**config.mk**
```make
export PLATFORM = asap7
export DESIGN_NAME = alu_arbiter
export DESIGN_NICKNAME = d
export VERILOG_FILES = /design/src/rtl/alu_arb_pkg.sv /design/src/rtl/alu_arbiter_rr_arb2.sv /design/src/rtl/alu_arbiter.sv
export SDC_FILE = /design/constraint.sdc
export NUM_CORES = 1
export LEC_CHECK = 0
export BUFFER_PORTS_ARGS = -buffer_cell BUFx2_ASAP7_75t_R
export CAP_MARGIN = 0
export CORE_UTILIZATION = 30
export CORNER = TC
export CTS_CLUSTER_DIAMETER = 10
export DETAILED_ROUTE_END_ITERATION = 8
export MAX_ROUTING_LAYER = M5
export PLACE_DENSITY = 0.59
export SLEW_MARGIN = 25
export SYNTH_ARGS = -nofsm -noshare
export SYNTH_HDL_FRONTEND = slang
export SYNTH_SLANG_ARGS = --single-unit
```
**constraint.sdc**
```tcl
# times in ps, capacitances in fF
create_clock -name clk -period 255 [get_ports clk]
set_input_delay 63.75 -clock clk [delete_from_list [all_inputs] [get_ports clk]]
set_output_delay 63.75 -clock clk [all_outputs]
set_load 2 [all_outputs]
```
**src/rtl/alu_arb_pkg.sv**
```systemverilog
// Shared definitions for the ALU arbiter: ALU-op / funct encodings,
// the arbiter FSM state type and the op-legality helper used when
// ALU_ARB_ILLEGAL_CHECK_EN is defined.
package alu_arb_pkg;

  localparam logic [2:0] ALUOP_LWSW  = 3'b000;
  localparam logic [2:0] ALUOP_BEQ   = 3'b001;
  localparam logic [2:0] ALUOP_ADDI  = 3'b010;
  localparam logic [2:0] ALUOP_SUBI  = 3'b011;
  localparam logic [2:0] ALUOP_RTYPE = 3'b100;

  localparam logic [5:0] FUNCT_ADD = 6'b100000;
  localparam logic [5:0] FUNCT_SUB = 6'b100010;
  localparam logic [5:0] FUNCT_XOR = 6'b100110;

  typedef enum logic [1:0] {
    ST_IDLE  = 2'd0,
    ST_ISSUE = 2'd1,
    ST_RESP  = 2'd2
  } alu_arb_state_e;

  // Legal ops: the four fixed add/sub encodings, or R-type with add/sub/xor.
  function automatic logic op_is_legal(input logic [2:0] aluop, input logic [5:0] funct);
    logic legal;
    legal = 1'b0;
    case (aluop)
      ALUOP_LWSW, ALUOP_BEQ, ALUOP_ADDI, ALUOP_SUBI: legal = 1'b1;
      ALUOP_RTYPE: legal = (funct == FUNCT_ADD) || (funct == FUNCT_SUB) || (funct == FUNCT_XOR);
      default: legal = 1'b0;
    endcase
    return legal;
  endfunction

endpackage

```
**src/rtl/alu_arbiter_rr_arb2.sv**
```systemverilog
// Two-requester round-robin grant. On a tie the requester not served
// last wins; last grant resets to 1 so requester 0 wins the first tie.
module rr_arb2 (
  input  logic       clk,
  input  logic       reset,
  input  logic [1:0] req_i,
  input  logic       update_i,
  output logic       grant_o
);

  logic last_q;

  // Grant selection: tie goes to the other side of last_q; otherwise
  // the only requester (index 0 when nobody requests).
  always_comb begin
    if (req_i == 2'b11) grant_o = ~last_q;
    else                grant_o = req_i[1];
  end

  // Remember who was served when a handshake happens.
  always_ff @(posedge clk) begin
    if (reset)         last_q <= 1'b1;
    else if (update_i) last_q <= grant_o;
  end

endmodule

```
**src/rtl/alu_arbiter.sv**
```systemverilog
// Shares one execute-stage ALU between the EX stage (requester 0) and the
// branch/address-compare path (requester 1). One op in flight:
// IDLE -> ISSUE (ALU driven one cycle) -> RESP (held until taken).
// Optional macro ALU_ARB_ILLEGAL_CHECK_EN: illegal ops bypass the ALU and
// answer from RESP with rsp_err=1 one cycle after acceptance.
//
// Handshakes: a transfer happens on a rising clk edge where valid and
// ready are both 1. Ready may depend on valid; valid never depends on
// ready, and a requester holds valid and payload stable until ready.
module alu_arbiter
  import alu_arb_pkg::*;
#(
  parameter int DATA_W = 32,
  parameter int CNT_W  = 16
) (
  input  logic              clk,
  input  logic              reset,
  input  logic              req0_valid,
  output logic              req0_ready,
  input  logic [2:0]        req0_aluop,
  input  logic [5:0]        req0_funct,
  input  logic [DATA_W-1:0] req0_a,
  input  logic [DATA_W-1:0] req0_b,
  input  logic              req1_valid,
  output logic              req1_ready,
  input  logic [2:0]        req1_aluop,
  input  logic [5:0]        req1_funct,
  input  logic [DATA_W-1:0] req1_a,
  input  logic [DATA_W-1:0] req1_b,
  output logic              rsp0_valid,
  input  logic              rsp0_ready,
  output logic              rsp1_valid,
  input  logic              rsp1_ready,
  output logic [DATA_W-1:0] rsp_result,
  output logic              rsp_zero,
  output logic              rsp_err,
  output logic [2:0]        alu_op,
  output logic [5:0]        alu_funct,
  output logic [DATA_W-1:0] alu_a,
  output logic [DATA_W-1:0] alu_b,
  input  logic [DATA_W-1:0] alu_result,
  output logic [CNT_W-1:0]  op_count,
  output alu_arb_state_e    dbg_state_o
);

  alu_arb_state_e    state_q, state_d;
  logic              owner_q;
  logic [2:0]        op_q;
  logic [5:0]        funct_q;
  logic [DATA_W-1:0] a_q, b_q;
  logic [DATA_W-1:0] result_q;
  logic              zero_q;
  logic              err_q;
  logic [CNT_W-1:0]  count_q;

  logic              grant;
  logic              req_hs;
  logic              rsp_hs;
  logic              sel_legal;
  logic [2:0]        sel_op;
  logic [5:0]        sel_funct;
  logic [DATA_W-1:0] sel_a, sel_b;

  rr_arb2 u_rr_arb2 (
    .clk      (clk),
    .reset    (reset),
    .req_i    ({req1_valid, req0_valid}),
    .update_i (req_hs),
    .grant_o  (grant)
  );

  assign req0_ready = (state_q == ST_IDLE) && !grant && req0_valid;
  assign req1_ready = (state_q == ST_IDLE) &&  grant && req1_valid;
  assign req_hs     = req0_ready | req1_ready;
  assign rsp_hs     = (rsp0_valid & rsp0_ready) | (rsp1_valid & rsp1_ready);

  assign sel_op    = grant ? req1_aluop : req0_aluop;
  assign sel_funct = grant ? req1_funct : req0_funct;
  assign sel_a     = grant ? req1_a     : req0_a;
  assign sel_b     = grant ? req1_b     : req0_b;

`ifdef ALU_ARB_ILLEGAL_CHECK_EN
  assign sel_legal = op_is_legal(sel_op, sel_funct);
`else
  assign sel_legal = 1'b1;
`endif

  // State register.
  always_ff @(posedge clk) begin
    if (reset) state_q <= ST_IDLE;
    else       state_q <= state_d;
  end

  // Next state: illegal ops skip ISSUE; RESP waits for the owner to take it.
  always_comb begin
    state_d = state_q;
    case (state_q)
      ST_IDLE:  if (req_hs) state_d = sel_legal ? ST_ISSUE : ST_RESP;
      ST_ISSUE: state_d = ST_RESP;
      ST_RESP:  if (rsp_hs) state_d = ST_IDLE;
      default:  state_d = ST_IDLE;
    endcase
  end

  // Outputs: ALU inputs only during ISSUE, response valid only to the owner in RESP.
  always_comb begin
    alu_op     = '0;
    alu_funct  = '0;
    alu_a      = '0;
    alu_b      = '0;
    rsp0_valid = 1'b0;
    rsp1_valid = 1'b0;
    if (state_q == ST_ISSUE) begin
      alu_op    = op_q;
      alu_funct = funct_q;
      alu_a     = a_q;
      alu_b     = b_q;
    end
    if (state_q == ST_RESP) begin
      rsp0_valid = !owner_q;
      rsp1_valid =  owner_q;
    end
  end

  // Datapath: capture the request on acceptance, the ALU result at the end of ISSUE.
  always_ff @(posedge clk) begin
    if (reset) begin
      owner_q  <= 1'b0;
      op_q     <= '0;
      funct_q  <= '0;
      a_q      <= '0;
      b_q      <= '0;
      result_q <= '0;
      zero_q   <= 1'b0;
      err_q    <= 1'b0;
      count_q  <= '0;
    end else if (req_hs) begin
      owner_q <= grant;
      op_q    <= sel_op;
      funct_q <= sel_funct;
      a_q     <= sel_a;
      b_q     <= sel_b;
      err_q   <= !sel_legal;
      if (!sel_legal) begin
        result_q <= '0;
        zero_q   <= 1'b0;
      end
    end else if (state_q == ST_ISSUE) begin
      result_q <= alu_result;
      zero_q   <= (alu_result == '0);
      count_q  <= count_q + CNT_W'(1);
    end
  end

  assign rsp_result  = result_q;
  assign rsp_zero    = zero_q;
  assign rsp_err     = err_q;
  assign op_count    = count_q;
  assign dbg_state_o = state_q;

endmodule

```
# Word-level counts from Yosys, hierarchy flattened

Cells that the tools add are included.

Register bits after elaboration: 126
Bits of input ports: 184
Output and inout bits: 129
Word-level logic and storage cells: 50

Add/subtract/negate cells: 1
Eq/ne operators: 5
Multiplexer cells: 18
Bitwise logic cells: 6
Reductions and logical operators: 10

Operators by type and width:

| kind                                                             | count |
|---|---|
| 32-bit two-way mux                                               | 6 |
| 32-bit logical NOT                                               | 1 |
| 16-bit by 1-bit adder with 16-bit output (second input constant) | 1 |
| 6-bit two-way mux                                                | 2 |
| 3-bit two-way mux                                                | 2 |
| 2-bit one-hot mux with 3 select lines                            | 1 |
| 1-bit two-way mux                                                | 5 |
| 2-bit == test (second input constant)                            | 2 |
| 1-bit logical AND                                                | 4 |
| 2-bit two-way mux                                                | 2 |
| 2-bit != test (second input constant)                            | 2 |
| 2-bit AND reduction                                              | 2 |
| 1-bit AND                                                        | 2 |
| 2-bit by 1-bit == test with 1-bit output (second input constant) | 1 |
| 1-bit logical NOT                                                | 2 |
| 2-bit logical NOT                                                | 1 |
| 1-bit NOT                                                        | 2 |
| 1-bit bitwise OR                                                 | 2 |

# Longest topological paths before layout

Gate-level depths: netlist of run 1.

Depth in word-level cells: 8
Gate-level depth with buffers: 7
Depth with buffers taken out: 4

# Hierarchy

A second synthesis of run 1 with hierarchy kept.

Cell total of the unflattened synthesis: 866
Area total of the unflattened synthesis: 100.077 sq um

By module, submodules not included:

| module      | times used | cells each | area each (sq um) | sequential area each (sq um) |
|---|---|---|---|---|
| alu_arbiter | 1          | 860        | 99.377            | 36.450 |
| rr_arb2     | 1          | 6          | 0.700             | 0.292 |

# Worst setup path before layout of run 1

Ideal clock, no wire load.

Path type: register -> output
From: register state_q[0] (netlist: dbg_state_o[0])
To: output port alu_a[10]
Arrival: 203.4 ps
Required time: 191.2 ps
Setup slack: -12.2 ps
Cell stages (with the launch flop): 7
Path buffers: 3
Cells stage by stage: DFFHQNx1 > BUFx12f > INVx3 > NAND2x2 > BUFx3 > BUFx2 > NOR2x1

Word-level cells in the longest chain between the ends: 2

Ends and longest elaborated chain:

| element                                  | RTL line           | text |
|---|---|---|
| start, declared                          | alu_arbiter.sv:46  | `alu_arb_state_e state_q, state_d;` |
| start signal, assigned                   | alu_arbiter.sv:91  | `else state_q <= state_d;` |
| 2-bit by 1-bit == test with 1-bit output | alu_arbiter.sv:113 | `if (state_q == ST_ISSUE) begin` |
| 32-bit two-way mux                       | alu_arbiter.sv:113 |  |
| end, declared                            | alu_arbiter.sv:39  | `output logic [DATA_W-1:0] alu_a,` |

No other way between the ends.

# Worst setup path after layout of run 1

From: register state_q[0] (netlist: dbg_state_o[0])
To: output port alu_a[13]

The elaborated chain is that of the path after synthesis.

==> results.ini, run 1 <==
[cts]
clock-root-buffer=BUFx4
clkSlewWorstSetupHoldPaths_ps=17
clockBufferDepth=2
h-tree-depth=4
clock_sinks=126
cts_tree=built
clock_latency_ps=84
postCtsHoldBufs=0
numCtsBuffers=17

[routing]
first_pass_iters=4
wl_per_cell_um=2.46
wl_um=3200
ant_nets=0
route.vias.total=9157
via_per_inst=7.03
drc=0
drt_iter0_markers=237

[critical_path]
crit_buf_inv=4
crit_start=dbg_state_o[0]
crit_path_cell_trace=INVx3 > NAND2x2 > BUFx6f > BUFx24 > NOR2x1 > BUFx3
max_stage_delay_ps=62
cp_slowest_cell=DFFHQNx1
cp_data_required_time_ps=191
worstSetupEndpointType=output port
crit_type=reg2out
r2r-start=dbg_state_o[1]
critPathArrivalTime_ps=272
cp_max_fo=7
crit_family=buffers and inverters
startpoint_type=register

[sta]
hold_ws_ps=12.4
final_max_slew_viol_count=0
finalCriticalPeriod_ps=336
max_freq_mhz=2980
setup_violations=153
rsz0062_at_grt=yes
setup_ws_ps=-80.9
hold_viol=0
slew_headroom_pct=71.5
worst_slew_pin_slew_ps=91.1
fin_skew_ps=5.74
finalCritPeriodShare_pct=132

[global_routing]
grt_pass1_wl_um=4610
grt_pass1_vias=8439
overflow=0
grt_max_degree=51
grt.total_usage_pct=11.6

[pwr]
p_int_w=0.00145
finalPower_w=0.00207
sw_frac_of_total_pct=30.0
leakage_nw=163
power.clock.fraction_pct=33.6
p_comb_share_pct=30.6
seqPwrFrac_pct=35.8
cellPowerDensity_mw_per_mm2=13600
switchingPower_w=0.000622
ir_drop_mv=6.00

[synthesis]
synth_area_leaders=DFFHQNx1, OA211x2, AO21x1, NOR2x1, NAND2x1
avgSynthCellArea_um2=0.126
ys_ff_latch=126
synth-xor-area-share_pct=0.500
yosysSeqAreaShare_pct=37.0
synth_compound_area_share_pct=33.2
yosys_warnings=1
ys_types=37
synth_comb_area_leader=compound AO/OA/AOI/OAI gates
yosys.area.top_type_share_pct=37.0
yosys.area_share.simple_pct=19.3
synth_fp_nets=971
synthAdderAreaFrac_pct=0
netlist_area_um2=99.2
synthCells=787
yosysTopAreaCell=DFFHQNx1

[cells_and_area]
area_growth_pct=53.8
drive_gt1_share_pct=66.1
fillers=1610
nNetsFinal=1340
antenna_cells=0

[die]
die_w_um=20.2
die-area_um2=407
die_h_um=20.2
io_pins=313
initial_utilization_pct=30.2
core-area_um2=328
num_rows=67

[worst_hold_path]
hold_start=alu_result[21]
holdCritPathClass=in2reg

[outcome]
run_status=finished with violations
failed_checks=negative setup slack

[placed_design]
io_buffers=311
dp_slack_ps=4.51
place.gp.congestion=0.611
dp_hpwl_um=2150

[flow_run]
cap_violations=0

[cell type report]
class | instances | area [um2] | area share, %
well taps | 134 | 3.91 | 2.56
tie cells | 1 | 0.0437 | 0.0287
multi-input cells | 517 | 58.0 | 38.0
repair buffers | 435 | 44.7 | 29.3
inverters | 58 | 2.83 | 1.85
clock buffers | 22 | 4.72 | 3.10
flip-flops and latches | 126 | 36.8 | 24.1
clock inverters | 10 | 1.68 | 1.10
[worst paths after layout]
path	endpoint	slack, ps	cells after the start
setup / recovery	alu_a[13]	-81	6
hold / removal	rsp_result[21]	12	2
setup reg to reg	op_q[2]	-19	9
hold reg to reg	rsp_zero	66	3
[logic make-up (layout without fill, tap and decap cells)]
group / Yosys count / after routing
flip-flops: 126 / 126
AND/OR/NAND/NOR: 208 / 209
buffers and inverters: 144 / 525
AO/OA/AOI/OAI: 305 / 305
other: 1 / 1
XOR/XNOR: 3 / 3
[worst reg2reg max path: stages, from the launching register on]
cell and delay [ps]:
DFFHQNx1 63, BUFx3 29, AND2x4 22, BUFx6f 16, OAI21x1 19, BUFx6f 29
BUFx12f 21, BUFx12f 19, NAND2x1 15, OA211x2 28
[registers in the layout (all words and copies together) (netlist names)]
name,count
funct_q,6
a_q,32
rsp_zero,1
b_q,32
u_rr_arb2.last_q,1
op_q,3
owner_q,1
op_count,16
dbg_state_o,2
rsp_result,32
[placed cells by master (no fill, tap or decap), drive strengths merged]
cell     netlist  final
AND4           1      1
OR5            6      6
AOI21          1      1
NOR2          79     79
AND3          13     13
DFFHQN       126    126
AND5           1      1
AOI22          1      1
AO21         108    108
OR4           14     15
OA211        182    182
OR2            3      3
OAI21          8      8
TIELO          1      1
NOR3           2      2
AO31           4      4
NAND2         75     75
BUF           86    457
NAND3          2      2
CKINVDC        0      3
AND2           5      5
INV           58     65
XNOR2          3      3
OR3            7      7
OA21           1      1
[layer usage]
layer | share of wire [%] | routed length (um) | GRT usage, % | vias to the layer above
M7 | 0 | 0 | - | -
M6 | 0 | 0 | - | 0
M5 | 5.2 | 166 | 3.08 | 0
M4 | 10 | 333 | 3.68 | 178
M3 | 44 | 1420 | 15.9 | 610
M2 | 40 | 1280 | 21.2 | 4837
M1 | - | - | - | 3532
[cells in the mapped netlist, drive strengths merged]
library cell,n
OR2,3
OR3,7
AND4,1
AND3,13
XNOR2,3
BUF,86
AND5,1
AO21,108
OR5,6
AO31,4
DFFHQN,126
OAI21,8
OA211,182
NOR2,79
NAND2,75
AND2,5
NOR3,2
AOI21,1
OR4,14
OA21,1
NAND3,2
TIELO,1
AOI22,1
INV,58
[power by group through the flow]
stage          Clock [W]  Sequential [W]  Combinational [W]
6_report        0.000697        0.000742           0.000635
2_1_floorplan          0        0.000737           0.000339
3_3_place_gp           0        0.000745           0.000460
3_5_place_dp           0        0.000743           0.000462
4_1_cts         0.000707        0.000733           0.000541
5_1_grt         0.000727        0.000745           0.000662
[through the flow]
step / setup TNS, ps / utilization, % / cells / instance area [um2]
floorplan: -40.6 / - / 787 / 99.2
global placement: 0 / 38.0 / 1198 / 125
detailed placement: 0 / 38.0 / 1198 / 125
CTS: -6324 / 43.5 / 1269 / 143
global route: -8557 / 46.5 / 1303 / 153
finish: -6705 / 46.5 / 1303 / 153
[timing repair]
action / in CTS / in global routing
endpoints found under the setup margin: 92 / 174
setup buffers: 32 / 20
cloned: 9 / 17
gates resized for setup: 204 / 131
hold endpoints to repair: 0 / 0
pin swaps: 5 / 63
Power figures use the tool's default switching activity.
==> run 2, diff against run 1 <==
- ABC_AREA: unset -> 1
- PLACE_DENSITY: 0.59 -> 0.58
==> run 2 against run 1 <==
Net effect: the flow still finishes with violations (negative setup slack); non-clock buffer count is 13 lower; power is 4.4% lower; flip-flop and latch count is the same; first-iteration DRC count decreased by 30%; critical path type unchanged.
==> results.ini, run 2 <==
[outcome]
run_status=finished with violations
failed_checks=negative setup slack

[placed_design]
dp_slack_ps=-7.44
placed_area_um2=131
place.gp.congestion=0.604
io_buffers=311
dp_cells=1318
dp_hpwl_um=2100

[synthesis]
synth_area_leaders=DFFHQNx1, NOR2x1, OA21x2, AOI21x1, AO21x1
ys_top_cells_by_count=NOR2x1, OA21x2, INVx1
synthCells=884
async_flop_share_pct=0
ys_ff_latch=126
yosys.area.top_type_share_pct=35.4
ys_types=30
netlist_area_um2=104
yosysTopAreaCell=DFFHQNx1
avgSynthCellArea_um2=0.117
synthAdderAreaFrac_pct=0
synth_fp_nets=1068
synth_compound_area_share_pct=31.6
synth-xor-area-share_pct=0
yosys.area_share.simple_pct=20.9
yosysSeqAreaShare_pct=35.4
synth_ff_type=DFFHQNx1
yosys_warnings=1
synth.most_common_cell=NOR2x1
synth_comb_area_leader=compound AO/OA/AOI/OAI gates

[cells_and_area]
layout_commonest_cell=BUFx2
antenna_cells=0
nNetsFinal=1446
area_growth_pct=41.8
final_cell_mix=BUFx2, NOR2x1, OA21x2
final_cells=1410
fin_area_um2=147
fillers=1814
drive_gt1_share_pct=49.8

[sta]
finalCriticalPeriod_ps=340
setup_ws_ps=-85.1
finalCritPeriodShare_pct=133
max_freq_mhz=2940
fin_skew_ps=4.92
setup_violations=98
hold_viol=0
slew_headroom_pct=77.2
rsz0062_at_grt=yes
worst_slew_pin_slew_ps=72.9
final_max_slew_viol_count=0
tns_ps=-6370

[routing]
ant_nets=0
drt_iter0_markers=165
wl_um=2820
wl_m2_um=1210
top_layer=M5
drc=0
first_pass_iters=4
wl_per_cell_um=2.00
wl_m3_um=1210
via_per_inst=6.11
route.m4.wl_um=210
route.vias.total=8613

[worst_hold_path]
holdCritPathClass=in2reg

[cts]
cts_tree=built
numCtsBuffers=17
h-tree-depth=4
clkSlewWorstSetupHoldPaths_ps=16
clockBufferDepth=2
clock_sinks=126
clock-root-buffer=BUFx4
clock_latency_ps=84

[global_routing]
grt.total_usage_pct=9.92
grt_max_degree=37
grt_pass1_vias=8115
grt_pass1_wl_um=4170
overflow=0

[die]
die_h_um=20.6
io_pins=313
initial_utilization_pct=30.5
die_w_um=20.6
die-area_um2=424
core-area_um2=340
num_rows=68

[critical_path]
crit_start=dbg_state_o[1]
cp-endpoint=alu_a[11]
rrSetupSlack_ps=-11
cp_max_fo=5
critPathArrivalTime_ps=276
worstSetupEndpointType=output port
crit_type=reg2out
timing.rr.end=a_q[14]
cp_data_required_time_ps=191
r2r-start=dbg_state_o[1]
startpoint_type=register
reg2regPathDepth=7

[flow_run]
cap_violations=0

[pwr]
ir_drop_mv=4.44
cellPowerDensity_mw_per_mm2=13500
leakage_nw=145

## run 2: cell count changes after synthesis, sizes merged, moves of 6 or more
cell	change
OR5	-6
NOR2	+112
AO21	-28
NAND2	-54
OA211	-179
OA21	+137
BUF	-22
OR4	-14
INV	+80
AOI21	+83
## run 2: cell families (layout without fill, tap and decap cells)
group,after synthesis,after routing
AOI/OAI and AO/OA,318,318
and+or+nand+nor,237,237
buffers and inverters,202,592
DFF,126,126
other,1,1
## run 2: per-layer routing
| layer | GRT usage (%) | vias to the layer above |
|---|---|---|
| M2 | 17.9 | 4387 |
| M1 | - | 3555 |
| M7 | - | - |
| M4 | 2.60 | 187 |
| M6 | - | 0 |
| M3 | 13.4 | 484 |
| M5 | 3.75 | 0 |
## run 2: per-stage QoR
step | hold WS, ps | util (%) | total power (W)
after global placement | 65.2 | 38.4 | 0.00121
final | 5.82 | 43.3 | 0.00198
after detailed placement | 65.4 | 38.4 | 0.00121
after CTS | 0.614 | 41.2 | 0.00194
after floorplan | 60.5 | - | 0.00108
after global routing | 0.0163 | 43.3 | 0.00205
## run 2: worst min path at each step
| stage | startpoint | to | slack (ps) | depth (start not counted) |
|---|---|---|---|---|
| 6_report | alu_result[3] | rsp_result[3] | 6 | 2 |
| 3_5_place_dp | op_count[5] | op_count[5] | 65 | 1 |
| 3_3_place_gp | op_count[5] | op_count[5] | 65 | 1 |
| 4_1_cts | alu_result[18] | rsp_result[18] | 0.6 | 2 |
| 5_1_grt | alu_result[3] | rsp_result[3] | 0.02 | 2 |
| 2_1_floorplan | op_count[5] | op_count[5] | 61 | 1 |
## run 2: what timing repair did
item,4_1_cts,5_1_grt
endpoints found under the hold margin,0,18
setup endpoints to repair,114,135
resized for setup,92,68
setup buffers,20,10
gates cloned,0,16
hold buffers,0,18
pin swaps,2,1
## run 2: area by class of cell
cell class                 count  area, um2  share of cell area, %
clock buffer                  25       5.39                   3.67
clock inverter                 6      0.437                  0.297
inverter                     138       6.34                   4.31
multi-input combinational    555       55.3                   37.6
sequential                   126       36.8                   25.0
tap                          136       3.97                   2.70
tie                            1     0.0437                 0.0297
timing repair buffer         422       38.8                   26.4
timing repair inverter         1     0.0875                 0.0595
## run 2: power breakdown
group | switching (W) | internal (W)
registers | 0.0000507 | 0.000680
clock network | 0.000256 | 0.000450
logic | 0.000249 | 0.000296
total | 0.000556 | 0.00143
## run 2: worst max-delay path: stages, from the launching register on
cell	delay, ps
DFFHQNx1	68
INVx6	15
NOR2x2	20
INVx5	20
BUFx3	27
NOR2x1	14
BUFx2	25
